`src/rtl/mesh_2x2_sequencer_pkg.sv`:
```
// Shared definitions for the 2x2 systolic mesh sequencer: FSM state codes,
// default field widths and the MAC index map used for enable vectors.
package mesh_2x2_sequencer_pkg;

   localparam int DW_DEFAULT = 4;
   localparam int KW_DEFAULT = 4;

   localparam int ST_W = 3;
   localparam logic [ST_W-1:0] ST_IDLE  = 3'd0;
   localparam logic [ST_W-1:0] ST_CLEAR = 3'd1;
   localparam logic [ST_W-1:0] ST_FEED  = 3'd2;
   localparam logic [ST_W-1:0] ST_DRAIN = 3'd3;
   localparam logic [ST_W-1:0] ST_DONE  = 3'd4;

   // Bit positions in ENa/ENr: row-major MAC numbering of the mesh.
   localparam int MAC00 = 0;
   localparam int MAC01 = 1;
   localparam int MAC10 = 2;
   localparam int MAC11 = 3;

endpackage

```
`src/rtl/mesh_2x2_sequencer_skew.sv`:
```
// mesh_skew_pipe: turns accepted beats into the diagonally skewed mesh
// enables. A beat reaches MAC00 immediately, MAC01/MAC10 one cycle later
// through the Rp/Rq skew registers, and MAC11 two cycles later. The last
// beat is tracked one stage further so each result register loads just
// after its MAC has taken its final product.
module mesh_skew_pipe
   import mesh_2x2_sequencer_pkg::*;
(
   input  logic       clk,
   input  logic       rst_n,
   input  logic       beat,
   input  logic       last,
   output logic       en_p,
   output logic       en_q,
   output logic [3:0] en_a,
   output logic [3:0] en_r,
   output logic       pipe_busy
);

   logic v1_q, v1_d, v2_q, v2_d;
   logic l1_q, l1_d, l2_q, l2_d, l3_q, l3_d;

   // Next values of the valid and last-beat delay lines.
   always_comb begin
      v1_d = beat;
      v2_d = v1_q;
      l1_d = beat & last;
      l2_d = l1_q;
      l3_d = l2_q;
   end

   // Delay-line registers; a reset drops any in-flight beats.
   always_ff @(posedge clk or negedge rst_n) begin
      if (!rst_n) begin
         v1_q <= 1'b0;
         v2_q <= 1'b0;
         l1_q <= 1'b0;
         l2_q <= 1'b0;
         l3_q <= 1'b0;
      end else begin
         v1_q <= v1_d;
         v2_q <= v2_d;
         l1_q <= l1_d;
         l2_q <= l2_d;
         l3_q <= l3_d;
      end
   end

   // Map pipe stages onto skew-register, accumulate and result enables.
   always_comb begin
      en_p        = beat;
      en_q        = v1_q;
      en_a        = 4'b0000;
      en_a[MAC00] = beat;
      en_a[MAC01] = v1_q;
      en_a[MAC10] = v1_q;
      en_a[MAC11] = v2_q;
      en_r        = 4'b0000;
      en_r[MAC00] = l1_q;
      en_r[MAC01] = l2_q;
      en_r[MAC10] = l2_q;
      en_r[MAC11] = l3_q;
      pipe_busy   = v1_q | v2_q;
   end

endmodule

```
`src/rtl/mesh_2x2_sequencer.sv`:
```
// mesh_2x2_sequencer: accepts a matrix-multiply job (K, then K coefficient
// slices), clears the 2x2 mesh, streams the slices in with skewed enables
// and pulses DONE once C = A x B is stable on the mesh outputs.
module mesh_2x2_sequencer
   import mesh_2x2_sequencer_pkg::*;
#(
   parameter int DW = DW_DEFAULT,
   parameter int KW = KW_DEFAULT
) (
   input  logic          CLK,
   input  logic          RST,
   input  logic          START,
   input  logic [KW-1:0] K_LEN,
   output logic          BUSY,
   output logic          DONE,
   input  logic          IN_VALID,
   output logic          IN_READY,
   input  logic [DW-1:0] IN_A0,
   input  logic [DW-1:0] IN_A1,
   input  logic [DW-1:0] IN_B0,
   input  logic [DW-1:0] IN_B1,
   output logic          MESH_RST,
   output logic [DW-1:0] A00,
   output logic [DW-1:0] A10,
   output logic [DW-1:0] B00,
   output logic [DW-1:0] B01,
   output logic          ENp,
   output logic          ENq,
   output logic [3:0]    ENa,
   output logic [3:0]    ENr
);

   logic [ST_W-1:0] state_q, state_d;
   logic [KW-1:0]   k_q, k_d;
   logic [KW:0]     beats_q, beats_d;
   logic [KW:0]     beats_inc;
   logic            in_feed;
   logic            beat;
   logic            last;
   logic            pipe_busy;
   logic            drain_done;

   // Handshake, beat detection and the mesh-facing datapath outputs.
   // The beat counter is one bit wider than K so K = 2^KW-1 never wraps.
   always_comb begin
      in_feed    = (state_q == ST_FEED);
      beats_inc  = beats_q + (KW+1)'(1);
      IN_READY   = in_feed && (beats_q < {1'b0, k_q});
      beat       = IN_VALID & IN_READY;
      last       = beat & (beats_inc == {1'b0, k_q});
      drain_done = ENr[MAC11] & ~pipe_busy;
      BUSY       = (state_q != ST_IDLE);
      DONE       = (state_q == ST_DONE);
      MESH_RST   = (state_q != ST_CLEAR);
      A00        = in_feed ? IN_A0 : '0;
      A10        = in_feed ? IN_A1 : '0;
      B00        = in_feed ? IN_B0 : '0;
      B01        = in_feed ? IN_B1 : '0;
   end

   // Job FSM: IDLE -> CLEAR -> FEED -> DRAIN -> DONE, with K = 0 skipping
   // straight from CLEAR to DONE.
   always_comb begin
      state_d = state_q;
      k_d     = k_q;
      beats_d = beats_q;
      case (state_q)
         ST_IDLE: begin
            if (START) begin
               k_d     = K_LEN;
               beats_d = '0;
               state_d = ST_CLEAR;
            end
         end
         ST_CLEAR: begin
            state_d = (k_q != '0) ? ST_FEED : ST_DONE;
         end
         ST_FEED: begin
            if (beat) begin
               beats_d = beats_inc;
               if (last) begin
                  state_d = ST_DRAIN;
               end
            end
         end
         ST_DRAIN: begin
            if (drain_done) begin
               state_d = ST_DONE;
            end
         end
         ST_DONE: begin
            state_d = ST_IDLE;
         end
         default: begin
            state_d = ST_IDLE;
         end
      endcase
   end

   // State, latched K and beat counter; reset abandons any job in flight.
   always_ff @(posedge CLK or negedge RST) begin
      if (!RST) begin
         state_q <= ST_IDLE;
         k_q     <= '0;
         beats_q <= '0;
      end else begin
         state_q <= state_d;
         k_q     <= k_d;
         beats_q <= beats_d;
      end
   end

   mesh_skew_pipe u_skew (
      .clk       (CLK),
      .rst_n     (RST),
      .beat      (beat),
      .last      (last),
      .en_p      (ENp),
      .en_q      (ENq),
      .en_a      (ENa),
      .en_r      (ENr),
      .pipe_busy (pipe_busy)
   );

endmodule

```
`config.mk`:
```
export PLATFORM = asap7
export DESIGN_NAME = mesh_2x2_sequencer
export DESIGN_NICKNAME = d
export VERILOG_FILES = /design/src/rtl/mesh_2x2_sequencer_pkg.sv /design/src/rtl/mesh_2x2_sequencer_skew.sv /design/src/rtl/mesh_2x2_sequencer.sv
export SDC_FILE = /design/constraint.sdc
export NUM_CORES = 1
export LEC_CHECK = 0
export BUFFER_PORTS_ARGS = -buffer_cell BUFx3_ASAP7_75t_R
export CAP_MARGIN = 20
export CELL_PAD_IN_SITES_DETAIL_PLACEMENT = 0
export CELL_PAD_IN_SITES_GLOBAL_PLACEMENT = 1
export CORE_ASPECT_RATIO = 0.75
export CORE_MARGIN = 0.75
export CORE_UTILIZATION = 37
export CORNER = TC
export CTS_CLUSTER_SIZE = 20
export DETAILED_ROUTE_END_ITERATION = 7
export GPL_TIMING_DRIVEN = 0
export PLACE_DENSITY_LB_ADDON = 0.1
export SKIP_LAST_GASP = 1
export SYNTH_ARGS = -nofsm -noshare
export SYNTH_HDL_FRONTEND = slang
export SYNTH_HIERARCHICAL = 1
export SYNTH_MINIMUM_KEEP_SIZE = 0
export SYNTH_SLANG_ARGS = --single-unit
```
`constraint.sdc`:
```
# times in ps, capacitances in fF
create_clock -name CLK -period 290 [get_ports CLK]
set_input_delay 58 -clock CLK [delete_from_list [all_inputs] [get_ports CLK]]
set_output_delay 58 -clock CLK [all_outputs]
set_load 0.5 [all_outputs]
```
`asap7_excerpts/config.mk`:
```
# From asap7/config.mk (excerpt)
# The design's config.mk overrides what is set with ?=.
export DONT_USE_CELLS          = *x1p*_ASAP7* *xp*_ASAP7*
export DONT_USE_CELLS          += SDF* ICG*
export IO_PLACER_H             ?= M4
export IO_PLACER_V             ?= M5
export MIN_ROUTING_LAYER       ?= M2
export MIN_CLK_ROUTING_LAYER   ?= M4
export MAX_ROUTING_LAYER       ?= M7
```
`asap7_excerpts/tech.lef`:
```
# From asap7/lef/asap7_tech_1x_201209.lef (excerpt)
LAYER M2
  TYPE ROUTING ;
  DIRECTION HORIZONTAL ;
  WIDTH 0.018 ;
  PITCH 0.045 0.036 ;
END M2
LAYER M3
  TYPE ROUTING ;
  DIRECTION VERTICAL ;
  PITCH 0.036 ;
  WIDTH 0.018 ;
END M3
LAYER M4
  TYPE ROUTING ;
  DIRECTION HORIZONTAL ;
  PITCH 0.048 ;
  WIDTH 0.024 ;
END M4
LAYER M5
  TYPE ROUTING ;
  DIRECTION VERTICAL ;
  PITCH 0.048 ;
  WIDTH 0.024 ;
END M5
LAYER M6
  TYPE ROUTING ;
  DIRECTION HORIZONTAL ;
  PITCH 0.064 ;
  WIDTH 0.032 ;
END M6
LAYER M7
  TYPE ROUTING ;
  DIRECTION VERTICAL ;
  PITCH 0.064 ;
  WIDTH 0.032 ;
  TYPE ROUTING ;
  DIRECTION VERTICAL ;
END M7
# From asap7/lef/asap7sc7p5t_28_R_1x_220121a.lef (excerpt)
SITE asap7sc7p5t
  CLASS CORE ;
  SIZE 0.054 BY 0.270 ;
END asap7sc7p5t
```
`asap7_excerpts/setRC.tcl`:
```
# From asap7/setRC.tcl (excerpt)
# kohm/um and fF/um, for estimates until the routed wires are extracted.
set_layer_rc -layer M2 -resistance 4.62311E-02 -capacitance 1.84542E-01
set_layer_rc -layer M3 -resistance 3.63251E-02 -capacitance 1.53955E-01
set_layer_rc -layer M4 -resistance 2.03083E-02 -capacitance 1.89434E-01
set_layer_rc -layer M5 -resistance 1.93005E-02 -capacitance 1.71593E-01
set_layer_rc -layer M6 -resistance 1.18619E-02 -capacitance 1.76146E-01
set_layer_rc -layer M7 -resistance 1.25311E-02 -capacitance 1.47030E-01
set_wire_rc -signal -resistance 3.23151E-02 -capacitance 1.73323E-01
set_wire_rc -clock -resistance 5.13971E-02 -capacitance 1.44549E-01
```
`asap7_excerpts/cells.lib`:
```
/* An excerpt, not the whole library; the values are those that the flow read. It holds, for a
   selection of cell families, the type with the most instances after synthesis of the first run.
   Some cells of the worst setup path after layout of the first run are included. Delay tables are
   given for some arcs of that path, cut to the rows and columns near its slews and loads. Further
   tables are examples, with their first few index points only. All files have the units and
   conditions of the first. Everything else is left out. */
/* asap7/lib/NLDM/asap7sc7p5t_INVBUF_RVT_TT_nldm_220122.lib.gz */
library (asap7sc7p5t_INVBUF_RVT_TT_nldm_211120) {
  delay_model : table_lookup;
  capacitive_load_unit (1,ff);
  leakage_power_unit : "1pW";
  time_unit : "1ps";
  voltage_unit : "1V";
  nom_temperature : 25;
  nom_voltage : 0.7;
  operating_conditions (PVT_0P7V_25C) {
    process : 1;
    temperature : 25;
    voltage : 0.7;
  }
  lu_table_template (delay_template_7x7_x1) {
    variable_1 : input_net_transition;
    variable_2 : total_output_net_capacitance;
  }
  cell (BUFx6f_ASAP7_75t_R) {
    area : 0.1458;
    pin (Y) {
      direction : output;
      function : "A";
      timing () {
        related_pin : "A";
        timing_sense : positive_unate;
        timing_type : combinational;
        cell_fall (delay_template_7x7_x1) {
          index_1 ("10, 20, 40");
          index_2 ("2.88, 5.76, 11.52");
          values ( \
            "17.6858, 19.9362, 23.7036", \
            "21.2604, 23.4789, 27.2467", \
            "27.2737, 29.6023, 33.501" \
          );
        }
      }
    }
    pin (A) {
      direction : input;
      capacitance : 1.20287;
    }
  }
  cell (INVx1_ASAP7_75t_R) {
    area : 0.04374;
    leakage_power () {
      value : 51.1588;
    }
    pin (Y) {
      direction : output;
      function : "!A";
    }
    pin (A) {
      direction : input;
      capacitance : 0.619928;
    }
  }
  cell (INVx5_ASAP7_75t_R) {
    area : 0.10206;
    pin (Y) {
      direction : output;
      function : "!A";
      timing () {
        related_pin : "A";
        timing_sense : negative_unate;
        timing_type : combinational;
        cell_fall (delay_template_7x7_x1) {
          index_1 ("10, 20, 40");
          index_2 ("2.88, 5.76");
          values ( \
            "6.9175, 9.04748", \
            "8.99907, 11.9048", \
            "11.7272, 15.7942" \
          );
        }
      }
    }
    pin (A) {
      direction : input;
      capacitance : 2.90749;
    }
  }
}
/* asap7/lib/NLDM/asap7sc7p5t_OA_RVT_TT_nldm_211120.lib.gz */
library (asap7sc7p5t_OA_RVT_TT_nldm_211120) {
  lu_table_template (delay_template_7x7_x1) {
    variable_1 : input_net_transition;
    variable_2 : total_output_net_capacitance;
  }
  cell (OA211x2_ASAP7_75t_R) {
    area : 0.11664;
    pin (Y) {
      direction : output;
      function : "(A1 * B * C) + (A2 * B * C)";
      timing () {
        related_pin : "A1";
        timing_sense : positive_unate;
        timing_type : combinational;
        cell_fall (delay_template_7x7_x1) {
          index_1 ("5, 10, 20");
          index_2 ("1.44, 2.88");
          values ( \
            "31.6938, 35.6554", \
            "32.9037, 36.8356", \
            "35.2463, 39.199" \
          );
        }
      }
    }
    pin (A1) {
      direction : input;
      capacitance : 0.488092;
    }
    pin (A2) {
      direction : input;
      capacitance : 0.516908;
    }
    pin (B) {
      direction : input;
      capacitance : 0.393812;
    }
    pin (C) {
      direction : input;
      capacitance : 0.404454;
    }
  }
}
/* asap7/lib/NLDM/asap7sc7p5t_SEQ_RVT_TT_nldm_220123.lib */
library (asap7sc7p5t_SEQ_RVT_TT_nldm_220123) {
  lu_table_template (delay_template_7x7) {
    variable_1 : input_net_transition;
    variable_2 : total_output_net_capacitance;
  }
  power_lut_template (passive_power_template_7x1) {
    variable_1 : input_transition_time;
  }
  cell (DFFASRHQNx1_ASAP7_75t_R) {
    area : 0.37908;
    leakage_power () {
      value : 288.555;
    }
    pin (QN) {
      direction : output;
      function : "IQN";
      timing () {
        related_pin : "CLK";
        timing_sense : non_unate;
        timing_type : rising_edge;
        cell_fall (delay_template_7x7) {
          index_1 ("20, 40, 80");
          index_2 ("0.72, 1.44, 2.88");
          values ( \
            "57.3852, 63.2169, 72.3062", \
            "63.0432, 68.8819, 77.9739", \
            "71.2421, 77.1001, 86.1947" \
          );
        }
      }
    }
    pin (CLK) {
      direction : input;
      capacitance : 0.462899;
      internal_power () {
        when : "(!D * !RESETN * !SETN * !QN)";
        rise_power (passive_power_template_7x1) {
          index_1 ("5, 10, 20");
          values ( \
            "0.267014, 0.264108, 0.259228" \
          );
        }
      }
    }
    pin (D) {
      direction : input;
      capacitance : 0.561679;
    }
    pin (RESETN) {
      direction : input;
      capacitance : 0.73979;
    }
    pin (SETN) {
      direction : input;
      capacitance : 1.07945;
    }
    ff (IQN,IQNN) {
      clear : "!SETN";
      clocked_on : "CLK";
      next_state : "!D";
      preset : "!RESETN";
    }
  }
}
/* asap7/lib/NLDM/asap7sc7p5t_SIMPLE_RVT_TT_nldm_211120.lib.gz */
library (asap7sc7p5t_SIMPLE_RVT_TT_nldm_211120) {
  lu_table_template (delay_template_7x7_x1) {
    variable_1 : input_net_transition;
    variable_2 : total_output_net_capacitance;
  }
  power_lut_template (power_template_7x7_x1) {
    variable_1 : input_transition_time;
    variable_2 : total_output_net_capacitance;
  }
  cell (AND2x2_ASAP7_75t_R) {
    area : 0.08748;
    leakage_power () {
      value : 149.786;
    }
    pin (Y) {
      direction : output;
      function : "(A * B)";
      internal_power () {
        related_pin : "B";
        rise_power (power_template_7x7_x1) {
          index_1 ("5, 10");
          index_2 ("1.44, 2.88");
          values ( \
            "0.175097, 0.183024", \
            "0.171715, 0.179555" \
          );
        }
      }
    }
    pin (A) {
      direction : input;
      capacitance : 0.483326;
    }
    pin (B) {
      direction : input;
      capacitance : 0.526322;
    }
  }
  cell (NAND2x2_ASAP7_75t_R) {
    area : 0.1458;
    pin (Y) {
      direction : output;
      function : "(!A) + (!B)";
      timing () {
        related_pin : "B";
        timing_sense : negative_unate;
        timing_type : combinational;
        cell_rise (delay_template_7x7_x1) {
          index_1 ("5, 10, 20, 40");
          index_2 ("1.44, 2.88, 5.76, 11.52");
          values ( \
            "8.55846, 11.6375, 17.5814, 29.141", \
            "10.295, 13.3457, 19.2224, 30.8196", \
            "13.4508, 16.9193, 22.8014, 34.3481", \
            "17.9853, 22.6464, 30.0821, 42.0118" \
          );
        }
      }
    }
    pin (A) {
      direction : input;
      capacitance : 1.92205;
    }
    pin (B) {
      direction : input;
      capacitance : 2.03952;
    }
  }
  cell (OR3x2_ASAP7_75t_R) {
    area : 0.10206;
    pin (Y) {
      direction : output;
      function : "(A) + (B) + (C)";
      timing () {
        related_pin : "A";
        timing_sense : positive_unate;
        timing_type : combinational;
        cell_fall (delay_template_7x7_x1) {
          index_1 ("5, 10, 20");
          index_2 ("2.88, 5.76");
          values ( \
            "36.8597, 43.4766", \
            "37.9103, 44.5326", \
            "40.5017, 47.1283" \
          );
        }
      }
    }
    pin (A) {
      direction : input;
      capacitance : 0.59146;
    }
    pin (B) {
      direction : input;
      capacitance : 0.551112;
    }
    pin (C) {
      direction : input;
      capacitance : 0.58047;
    }
  }
}
```
# --- Use of the excerpt's cells after synthesis of the first run ---
synth_cell_usage:
  columns: ["cell_type", "count", "area_um2"]
  rows:
  - ["AND2x2", 18, 1.575]
  - ["DFFASRHQNx1", 17, 6.444]
  - ["INVx1", 13, 0.569]
  - ["OA211x2", 3, 0.350]
  - ["NAND2x2", 2, 0.292]
  - ["BUFx6f", 1, 0.146]
  - ["INVx5", 1, 0.102]
  - ["OR3x2", 1, 0.102]
  - ["types not in the excerpt (23)", 77, 7.100]
  - ["total", 133, 16.680]

# --- Slew, load and delay along the final worst setup path of the first run ---
# Loads are pin plus wire capacitance. Wire resistance can move a delay away from a plain table lookup.
layout_launch:
  path_kind: "register to output"
  launch_clock_arrival_ps: 47.0
layout_path_arcs:
  columns: ["cell_type", "pins", "edge_in_out", "input_wire_delay_ps", "input_slew_ps", "fanout", "load_cap_fF", "arc_delay_ps"]
  rows:
  - ["DFFASRHQNx1", "CLK to QN", "rise to fall", 0.0, 35.3, 1, 1.26, 66.1]
  - ["BUFx6f", "A to Y", "fall to fall", 0.1, 26.0, 4, 3.28, 23.3]
  - ["OA211x2", "A1 to Y", "fall to fall", 0.2, 8.9, 1, 1.06, 31.6]
  - ["OR3x2", "A to Y", "fall to fall", 0.1, 14.0, 2, 2.91, 38.9]
  - ["NAND2x2", "B to Y", "fall to rise", 0.2, 19.8, 2, 4.06, 19.0]
  - ["INVx5", "A to Y", "rise to fall", 0.6, 26.2, 3, 2.25, 9.1]
  - ["BUFx2", "A to Y", "fall to fall", 0.3, 9.4, 1, 0.66, 18.3]
  - ["BUFx3", "A to Y", "fall to fall", 0.0, 7.0, 1, 0.66, 16.1]
layout_capture:
  arrival_time_ps: 270.9
  required_time_ps: 232.0
  setup_slack_ps: -38.9

==> metrics.md, run 1 <==
| Metric | Value |
|---|---|
| Placed cell area | 23.2 um2 |
| Worst setup EP type | primary output |
| Largest area contributor in the netlist | DFFASRHQNx1 |
| Ys Warns | 33 |
| DPL Wire Length | 284 um |
| Outcome | complete, but fails checks |
| Crit-path max FO | 4 |
| Syn Inst Count | 133 |
| Final worst slack | -38.9 ps |
| Worst slew pin tran | 60.9 ps |
| Clk sinks | 17 |
| Area of the core | 43.8 um2 |
| Synth cell types | 31 |
| Fin Hold WS | 4.85 ps |
| DR pass1 iterations | 3 |
| VDD IR max | approximately 0.0052 V |
| Clock transition at path regs | 35 ps |
| FP Rows | 21 |
| Remaining DRCs | 0 |
| M4 WL | 43 um |
| Via Count | around 1,500 |
| Ranking of synthesized cells by area | DFFASRHQNx1 39%, AND2x2 9.4%, AO21x1 5.2% |
| Maximum clock insertion buffer count | 2 |
| Crit path DAT | 271 ps |
| Die area | just under 70 um2 |
| Synth cell count leaders | 18 x AND2x2, 17 x DFFASRHQNx1, 13 x INVx1, 11 x BUFx2, 10 x AO21x1 |
| LEAKAGE | around 0.028 uW |
| Post-synthesis cell area | 16.7 um2 |
| CTS Root Cell | BUFx2 |
| Vias in the first global route | approximately 1,400 |
| Required @ worst endpoint | 232 ps |
| Synth Area per Inst | 0.125 um2 |
| Slew Limit Headroom | 81.0% |
| Post-synth top flop | DFFASRHQNx1 |
| Top cell type's share of synthesized area | 38.6% |
| Largest net degree at the start of global routing | 18 |
| Startpoint types | register |
| Layout area overhead | 61.7% |
| GR Util All Layers | 7.74% |
| Slew Limit Fails | 0 |
| RSZ-0062 raised after global routing | true |
| Initial core utilization | 38.1% |
| Design area | 27.0 um2 |
| Crit path kind | reg -> out |
| Period utilisation layout | 113% |
| Most frequent cell after synthesis | AND2x2 |
| Antenna-violating nets left | 0 |
| Final Routed Wirelength | 412 um |
| Max cap viols | 0 |
| Inserted Diodes | 0 |
| Die width | a little over 9 um |
| Failing checks | setup timing |
| Clock Skew | 3.94 ps |
| Final hold violations | 0 |
| Nets | 248 |
| IO Count | 54 |
| Clock Latency Late Sink | 47 ps |
| Port bufs | 53 |
| Worst Hold Class | in -> async |
| Vias/cell | 5.51 |
| Asr flop ratio synth | 100% |
| Peak Freq | approximately 3 GHz |
| Die Y | 7.31 um |
| Power per cell area | 19,600 nW/um2 |
| Share of cells above drive strength 1 | 58.7% |
| Seq cells post-synth | 17 |
| Seq/Total Area, Yosys | slightly below 40% |
| Grt ovf | 0 |
| Endpoints failing setup | 17 |
| Inserted Clock Buffers | 3 |
| H-tree levels | 1 |
| DR iter-0 viols | 29 |
| TritonCTS clock tree | done |
| Final min period | 329 ps |
| Final RePlAce weighted congestion | about 0.52 |
| Pwr Total | 530 uW |
| WL M2 | 162 um |
| M3 wire len | 192 um |
| Routed len/inst | between 1.5 and 2 um |
| First-pass GRT wire length | 655 um |
| TNS Setup | -214 ps |
[timing repair]
action                     in CTS  in global routing
setup endpoints to repair      20                 20
cloned                          1                  0
hold endpoints to repair        0                  0
hold buffers                    0                  0
setup buffers                  17                  1
gates resized for setup        28                 13
pin swaps                       3                 16
[layer usage]
layer,global-route usage (%),up-vias,part of all wire (%)
M7,0,-,0
M6,0,0,0
M5,1.89,0,3.2
M4,3.13,18,10
M3,16.2,88,47
M2,16.4,768,39
M1,-,585,-
[sequential cells by signal, indices dropped and copies added (netlist names)]
signal and count:
u_skew/l1_q 1, u_skew/l2_q 1, beats_q 5, u_skew/v2_q 1, u_skew/l3_q 1, u_skew/en_q 1
k_q 4, state_q 3
[critical path, stage by stage, from the launching register on]
cell	delay, ps
DFFASRHQNx1	66
BUFx6f	23
OA211x2	32
OR3x2	39
NAND2x2	19
INVx5	9
BUFx2	18
BUFx3	16
[layout make-up]
class / instances / area, um2
Fill cell: 246 / 16.8
Clock buffer: 3 / 0.219
Timing Repair Buffer: 72 / 7.17
Tie cell: 17 / 0.744
Inverter: 21 / 1.11
Buffer: 12 / 1.04
Sequential cell: 17 / 6.44
Clock inverter: 1 / 0.0875
Tap cell: 42 / 1.22
Multi-Input combinational cell: 80 / 8.94
[worst paths after layout]
path / startpoint / endpoint / slack [ps] / depth (start not counted)
worst max register to register: beats_q[1] / state_q[0] / 2 / 8
worst max-delay path: beats_q[1] / ENp / -39 / 7
worst min-delay path: RST / beats_q[0] / 5 / 1
max in group asynchronous: RST / state_q[1] / 266 / 1
min in group CLK: K_LEN[2] / k_q[2] / 23 / 2
worst min register to register: u_skew/l1_q / u_skew/l2_q / 49 / 1
[placed cells by master (no fill, tap or decap), types with 2 or more instances in the layout]
cell type	synthesis	final
OA21x2	4	4
OR3x1	3	3
BUFx6f	1	17
BUFx2	11	12
NAND2x2	2	2
NAND2x1	2	2
INVx1	13	11
DFFASRHQNx1	17	17
NOR2x1	9	9
AND4x1	6	6
AND3x1	7	6
TIEHIx1	2	17
AND2x2	18	4
INVx2	7	9
AND2x4	1	15
BUFx3	0	58
AO21x1	10	10
OAI21x1	3	3
OR4x1	2	2
AND3x4	1	2
OA211x2	3	3
[where the power goes]
group	internal, uW	total [uW]	switching [uW]
registers	83.1	101	17.7
clock network	12.4	37.9	25.5
logic	234	391	157
total	330	530	200
[per-stage QoR]
stage	instances	util, %	worst slack (ps)
6_report	265	61.6	-38.9
3_3_place_gp	243	53.0	-18.4
3_5_place_dp	243	53.0	-20.2
4_1_cts	265	60.0	-41.0
5_1_grt	265	61.6	-50.2
2_1_floorplan	148	-	11.7
[cell families (layout without fill, tap and decap cells)]
family	count (synthesis)	count (layout)	synth area share [%]
other	2	17	0.524
xor gates and xnor gates	2	2	2.01
AOI/OAI and AO/OA	24	24	14.9
and+or+nand+nor	54	54	31.0
buffers and inverters	34	109	12.8
DFF	17	17	38.6
Power figures use the tool's default switching activity.
==> run 2: changes to the inputs <==
--- a/config.mk
+++ b/config.mk
@@ -20,6 +20,4 @@
 export SKIP_LAST_GASP = 1
 export SYNTH_ARGS = -nofsm -noshare
 export SYNTH_HDL_FRONTEND = slang
-export SYNTH_HIERARCHICAL = 1
-export SYNTH_MINIMUM_KEEP_SIZE = 0
 export SYNTH_SLANG_ARGS = --single-unit
==> metrics.md, run 2 <==
| Metric | Value |
|---|---|
| Outcome | complete, but fails checks (unchanged) |
| Failing checks | setup timing (unchanged) |
| Max cap viols | 0 (unchanged) |
| Fin cells | 273 (was 265) |
| First-pass GRT wire length | 657 um (was 655 um) |
| Area of the core | 44.1 um2 (was 43.8 um2) |
| Via Count | 1,608 (was 1,459) |
| IO Count | 54 (unchanged) |
| Worst setup EP type | primary output (unchanged) |
| H-tree levels | 1 (unchanged) |
| Most common cell after layout, fill and taps aside | BUFx3 (unchanged) |
| Initial core utilization | 38.2% (was 38.1%) |
| Layout area overhead | 65.2% (was 61.7%) |
| Final min period | 341 ps (was 329 ps) |
| DR iter-0 viols | 12 (was 29) |
| GR Util All Layers | 7.67% (was 7.74%) |
| Final worst slack | -51.1 ps (was -38.9 ps) |
| Slew Limit Fails | 0 (unchanged) |
| Worst Hold Class | in -> async (unchanged) |
| Share of cells above drive strength 1 | 58.9% (was 58.7%) |
| Grt ovf | 0 (unchanged) |
| LEAKAGE | 0.0356 uW (was 0.0276 uW) |
| Final Routed Wirelength | 425 um (was 412 um) |
| Largest area contributor in the netlist | DFFASRHQNx1 (unchanged) |
| Maximum clock insertion buffer count | 2 (unchanged) |
| Post-synthesis cell area | 16.8 um2 (was 16.7 um2) |
| Fill count | 238 (was 246) |
| Pwr Total | 108 uW (was 530 uW) |
| Top cell type's share of synthesized area | 38.3% (was 38.6%) |
| Number of flip-flops in the largest register | 5 (unchanged) |
| Synth cell types | 33 (was 31) |
| Inserted Clock Buffers | 3 (unchanged) |
| Ys Warns | 1 (was 33) |
| TritonCTS clock tree | done (unchanged) |
| Die width | 9.29 um (was 9.25 um) |
| Crit path DAT | 283 ps (was 271 ps) |
| Seq/Total Area, Yosys | 38.3% (was 38.6%) |
| Remaining DRCs | 0 (unchanged) |
| Power per cell area | 3890 nW/um2 (was 19,600 nW/um2) |
| Core Util, Final | 63.0% (was 61.6%) |
| Multi-input logic area | 8.49 um2 (was 8.94 um2) |
| Synth Area per Inst | 0.132 um2 (was 0.125 um2) |
| Peak Freq | 2.93 GHz (was 3.04 GHz) |
| Ranking of synthesized cells by area | DFFASRHQNx1 38%, AND3x1 11%, BUFx2 6.1% (was DFFASRHQNx1 39%, AND2x2 9.4%, AO21x1 5.2%) |
| Port bufs | 53 (unchanged) |
| FP Rows | 21 (unchanged) |
| Final RePlAce weighted congestion | 0.531 (was 0.518) |
| Nets | 256 (was 248) |
| Worst slew pin tran | 54.0 ps (was 60.9 ps) |
| Most frequent cells in the layout | 76 x BUFx3, 22 x AND3x1, 17 x DFFASRHQNx1, 17 x TIEHIx1, 13 x INVx1 (was 58 x BUFx3, 17 x BUFx6f, 17 x DFFASRHQNx1, 17 x TIEHIx1, 15 x AND2x4) |
| Largest net degree at the start of global routing | 18 (unchanged) |
| Vias/cell | 5.89 (was 5.51) |
| Placed cell count | 238 (was 243) |
| Largest reg by FF count | beats_q (unchanged) |
| Asr flop ratio synth | 100% (unchanged) |
| Clock Latency Late Sink | 46 ps (was 47 ps) |
| RSZ-0062 raised after global routing | true (unchanged) |
| Syn Inst Count | 127 (was 133) |
| FF+latch area | 6.44 um2 (unchanged) |
| Clk sinks | 17 (unchanged) |
| Die area | 68.2 um2 (was 67.7 um2) |
| Crit path kind | reg -> out (unchanged) |
| Post-synth top flop | DFFASRHQNx1 (unchanged) |
| CTS Root Cell | BUFx2 (unchanged) |
| Clock transition at path regs | 33 ps (was 35 ps) |
| Largest regs | beats_q x5, k_q x4, state_q x3 (unchanged) |
| Vias in the first global route | 1,491 (was 1,413) |
| Final hold violations | 0 (unchanged) |
| Placed cell area | 23.4 um2 (was 23.2 um2) |
| Die Y | 7.34 um (was 7.31 um) |
| Inserted Diodes | 0 (unchanged) |
| Design area | 27.8 um2 (was 27.0 um2) |
| Endpoints failing setup | 29 (was 17) |
| Routed len/inst | 1.56 um (was 1.55 um) |
| Crit-path max FO | 6 (was 4) |
| VDD IR max | 0.00221 V (was 0.00521 V) |
| Most frequent cell after synthesis | AND3x1 (was AND2x2) |
| Seq cells post-synth | 17 (unchanged) |
| Synth cell count leaders | 22 x AND3x1, 17 x DFFASRHQNx1, 15 x INVx1, 14 x BUFx2 (was 18 x AND2x2, 17 x DFFASRHQNx1, 13 x INVx1, 11 x BUFx2, 10 x AO21x1) |
| Slew Limit Headroom | 83.1% (was 81.0%) |
| Clock Skew | 4.91 ps (was 3.94 ps) |
| Setup slack at placement | -24.3 ps (was -20.2 ps) |
| Startpoint types | register (unchanged) |
| Period utilisation layout | 118% (was 113%) |
| # hold bufs at CTS | 0 (unchanged) |
| Required @ worst endpoint | 232 ps (about the same) |
| DPL Wire Length | 295 um (was 284 um) |
| Antenna-violating nets left | 0 (unchanged) |
| DR pass1 iterations | 2 (was 3) |
==> run 2: cell type report <==
class | count | area share, %
Buffer | 15 | 5.61
Clock buffer | 4 | 1.52
Inverter | 17 | 2.89
Multi-Input combinational cell | 76 | 30.5
Sequential cell | 17 | 23.2
Tap cell | 42 | 4.41
Tie cell | 17 | 2.68
Timing Repair Buffer | 85 | 29.2
==> run 2: logic make-up after synthesis <==
group | synth area share (%)
compound gates | 19.1
buf+inv | 12.0
xor+xnor | 3.81
other cells | 0.260
simple gates | 26.5
flops | 38.3
==> run 2: power by group <==
part / internal (uW) / switching [uW] / leakage (uW) / total [uW]
Sequential: 49.7 / 0 / 0.00306 / 49.7
Combinational: 5.90 / 4.59 / 0.0321 / 10.5
Clock: 25.1 / 22.8 / 0.000512 / 47.9
==> run 2: through the flow <==
step / TNS [ps] / hold slack (ps)
after floorplan: 0 / 36.8
after global placement: -52.9 / 49.0
after detailed placement: -55.0 / 49.2
after CTS: -322 / 6.60
after global routing: -648 / 4.88
final: -436 / 5.18
==> run 2: timing repair <==
action,4_1_cts,5_1_grt
setup buffers,19,15
cloned,0,0
pin swaps,12,22
resized for setup,14,20
endpoints found under the setup margin,22,26
==> run 2: critical path, cell delays in order, from the launching register on <==
cell and delay [ps]:
DFFASRHQNx1 65, BUFx6f 24, AO222x2 43, OA221x2 43, NAND2x2 15, INVx2 11
BUFx3 18, BUFx3 16
==> run 2: layer usage <==
layer / track usage [%] / vias to the layer above / wire length, um
M1: - / 616 / -
M2: 15.6 / 845 / 152
M3: 15.8 / 103 / 212
M4: 2.68 / 44 / 31
M5: 3.50 / 0 / 29
M6: 0 / 0 / 0
M7: 0 / - / 0
==> run 2: path summary, 6_finish.rpt <==
check | from | endpoint | cells after the start | slack [ps]
min in group CLK | K_LEN[2] | k_q[2] | 2 | 26
max in group asynchronous | RST | k_q[3] | 1 | 263
worst min-delay path | RST | u_skew.l3_q | 1 | 5
worst max-delay path | beats_q[1] | ENa[0] | 7 | -51
worst max register to register | beats_q[1] | beats_q[3] | 8 | -30
worst min register to register | u_skew.l1_q | u_skew.l2_q | 1 | 48
==> run 3: changes to the inputs <==
--- a/config.mk
+++ b/config.mk
@@ -9,7 +9,7 @@
 export CAP_MARGIN = 20
 export CELL_PAD_IN_SITES_DETAIL_PLACEMENT = 0
 export CELL_PAD_IN_SITES_GLOBAL_PLACEMENT = 1
-export CORE_ASPECT_RATIO = 0.75
+export CORE_ASPECT_RATIO = 0.6
 export CORE_MARGIN = 0.75
 export CORE_UTILIZATION = 37
 export CORNER = TC
@@ -17,6 +17,7 @@
 export DETAILED_ROUTE_END_ITERATION = 7
 export GPL_TIMING_DRIVEN = 0
 export PLACE_DENSITY_LB_ADDON = 0.1
+export SETUP_SLACK_MARGIN = 40.0
 export SKIP_LAST_GASP = 1
 export SYNTH_ARGS = -nofsm -noshare
 export SYNTH_HDL_FRONTEND = slang
==> metrics.md, run 3 (synthesis results as in run 2) <==
| Metric | Value |
|---|---|
| M4 WL | 35 um (was 31 um) |
| VDD IR max | 0.00163 V (was 0.00221 V) |
| Initial core utilization | 37.7% (was 38.2%) |
| Largest net degree at the start of global routing | 18 (unchanged) |
| Area of the core | 44.6 um2 (was 44.1 um2) |
| Share of cells above drive strength 1 | 58.7% (was 58.9%) |
| Failing checks | setup timing (unchanged) |
| M3 wire len | 198 um (was 212 um) |
| Flop2flop setup slack | -43 ps (was -30 ps) |
| Outcome | complete, but fails checks (unchanged) |
| Inserted Clock Buffers | 3 (unchanged) |
| DPL Wire Length | 298 um (was 295 um) |
| WL M2 | 166 um (was 152 um) |
| Max cap viols | 0 (unchanged) |
| Via Count | 1,593 (was 1,608) |
| Largest reg by FF count | beats_q (unchanged) |
| TritonCTS clock tree | done (unchanged) |
| Required @ worst endpoint | 232 ps (about the same) |
| H-tree levels | 1 (unchanged) |
| GR Util All Layers | 7.53% (was 7.67%) |
| Vias/cell | 5.94 (was 5.89) |
| Period utilisation layout | 118% (about the same) |
| Die Y | 6.72 um (was 7.34 um) |
| Worst slew pin tran | 57.7 ps (was 54.0 ps) |
| Clock transition at path regs | 34 ps (was 33 ps) |
| Clock Skew | 5.70 ps (was 4.91 ps) |
| Layout area overhead | 64.4% (was 65.2%) |
| FP Rows | 19 (was 21) |
| Final min period | 342 ps (was 341 ps) |
| Final worst slack | -52.3 ps (was -51.1 ps) |
| Port bufs | 53 (unchanged) |
| Final RePlAce weighted congestion | 0.580 (was 0.531) |
| Routed len/inst | 1.56 um (about the same) |
| Largest regs | beats_q x5, k_q x4, state_q x3 (unchanged) |
| Worst Path Buf+Inv | 4 (unchanged) |
| Slew Limit Headroom | 82.0% (was 83.1%) |
| First-pass GRT wire length | 649 um (was 657 um) |
| Crit path top cell by count | BUFx3 (unchanged) |
| Startpoint types | register (unchanged) |
| Setup slack at placement | -25.0 ps (was -24.3 ps) |
| Endpoints failing setup | 9 (was 29) |
| Max incr delay on CP | 65 ps (about the same) |
| Peak Freq | 2.92 GHz (was 2.93 GHz) |
| TNS Setup | -329 ps (was -436 ps) |
| Worst setup EP type | primary output (unchanged) |
| Core Util, Final | 62.0% (was 63.0%) |
| Clock Latency Late Sink | 46 ps (about the same) |
| DR pass1 iterations | 2 (unchanged) |
| Vias in the first global route | 1,463 (was 1,491) |
| Crit-path slowest cell | DFFASRHQNx1 (unchanged) |
| Clk sinks | 17 (unchanged) |
| Crit path DAT | 284 ps (was 283 ps) |
| Critical-path cell list | BUFx6f, AO222x2, OA221x2, NAND2x2, INVx2, BUFx3, BUFx3 (unchanged) |
| Final Routed Wirelength | 419 um (was 425 um) |
| Die area | 68.6 um2 (was 68.2 um2) |
| Worst Hold Class | in -> async (unchanged) |
| Nets | 255 (was 256) |
| Pwr Total | 108 uW (about the same) |
| Slew Limit Fails | 0 (unchanged) |
| Final hold violations | 0 (unchanged) |
| Fill count | 244 (was 238) |
| DR iter-0 viols | 19 (was 12) |
| Remaining DRCs | 0 (unchanged) |
| Number of flip-flops in the largest register | 5 (unchanged) |
| Power per cell area | 3920 nW/um2 (was 3890 nW/um2) |
| Most common cell after layout, fill and taps aside | BUFx3 (unchanged) |
| Top Metal Used | M5 (unchanged) |
| CP delay by family, top | compound AO/OA/AOI/OAI gates (unchanged) |
| RSZ-0062 raised after global routing | true (unchanged) |
| Most frequent cells in the layout | 75 x BUFx3, 22 x AND3x1, 17 x DFFASRHQNx1, 17 x TIEHIx1, 13 x INVx1 (was 76 x BUFx3, 22 x AND3x1, 17 x DFFASRHQNx1, 17 x TIEHIx1, 13 x INVx1) |
| LEAKAGE | 0.0358 uW (was 0.0356 uW) |
| Antenna-violating nets left | 0 (unchanged) |
| Inserted Diodes | 0 (unchanged) |
| IO Count | 54 (unchanged) |
| # hold bufs at CTS | 0 (unchanged) |
| Crit path kind | reg -> out (unchanged) |
| Die width | 10.2 um (was 9.29 um) |
| Maximum clock insertion buffer count | 2 (unchanged) |
| CTS Root Cell | BUFx2 (unchanged) |
| Crit-path max FO | 5 (was 6) |
| Grt ovf | 0 (unchanged) |
[run 3: cell count changes in the layout (fill, tap and decap cells not counted), sizes merged]
cell,previous run,this run
BUF,104,103
[run 3: what timing repair did]
item | CTS | global route
pin swaps | 7 | 6
setup endpoints to repair | 30 | 31
gates resized for setup | 20 | 12
setup buffers | 24 | 6
[run 3: layer usage]
layer | GRT usage (%) | vias to the layer above
M1 | - | 614
M2 | 16.8 | 830
M3 | 15.1 | 110
M4 | 2.81 | 39
M5 | 2.07 | 0
M6 | 0 | 0
M7 | 0 | -
[run 3: layout make-up]
cell class / instances / area [um2] / area share (%)
well taps: 38 / 1.11 / 4.01
clock buffers: 4 / 0.423 / 1.53
tie cells: 17 / 0.744 / 2.69
multi-input cells: 76 / 8.49 / 30.7
repair buffers: 83 / 7.90 / 28.6
flip-flops and latches: 17 / 6.44 / 23.3
plain buffers: 16 / 1.72 / 6.22
inverters: 17 / 0.831 / 3.00
[run 3: final timing paths]
kind,from,to,cells past startpoint
worst max-delay path,beats_q[1],ENa[0],7
worst min-delay path,RST,beats_q[0],1
worst max register to register,beats_q[1],beats_q[1],9
worst min register to register,u_skew.l1_q,u_skew.l2_q,1
max in group asynchronous,RST,u_skew.l3_q,1
min in group CLK,K_LEN[3],k_q[3],2
[run 3: per-stage QoR]
step / instance area [um2] / hold WS, ps / cells
2_1_floorplan: 17.6 / 36.8 / 143
4_1_cts: 26.7 / 6.50 / 262
5_1_grt: 27.7 / 5.16 / 268
3_5_place_dp: 23.3 / 50.5 / 234
3_3_place_gp: 23.3 / 50.4 / 234
6_report: 27.7 / 6.73 / 268
[run 3: worst reg2reg max path, stage delays in order (launching register included)]
cell and delay, ps:
DFFASRHQNx1 65, BUFx6f 23, AO222x2 44, OA221x2 43, BUFx3 22, BUFx6f 17, BUFx6f 17, AO21x2 29
OA211x2 42, OAI22x1 16
[run 3: power by group]
part | switching [uW] | internal [uW]
registers | 0 | 49.7
clock network | 23.1 | 25.1
logic | 4.70 | 5.90
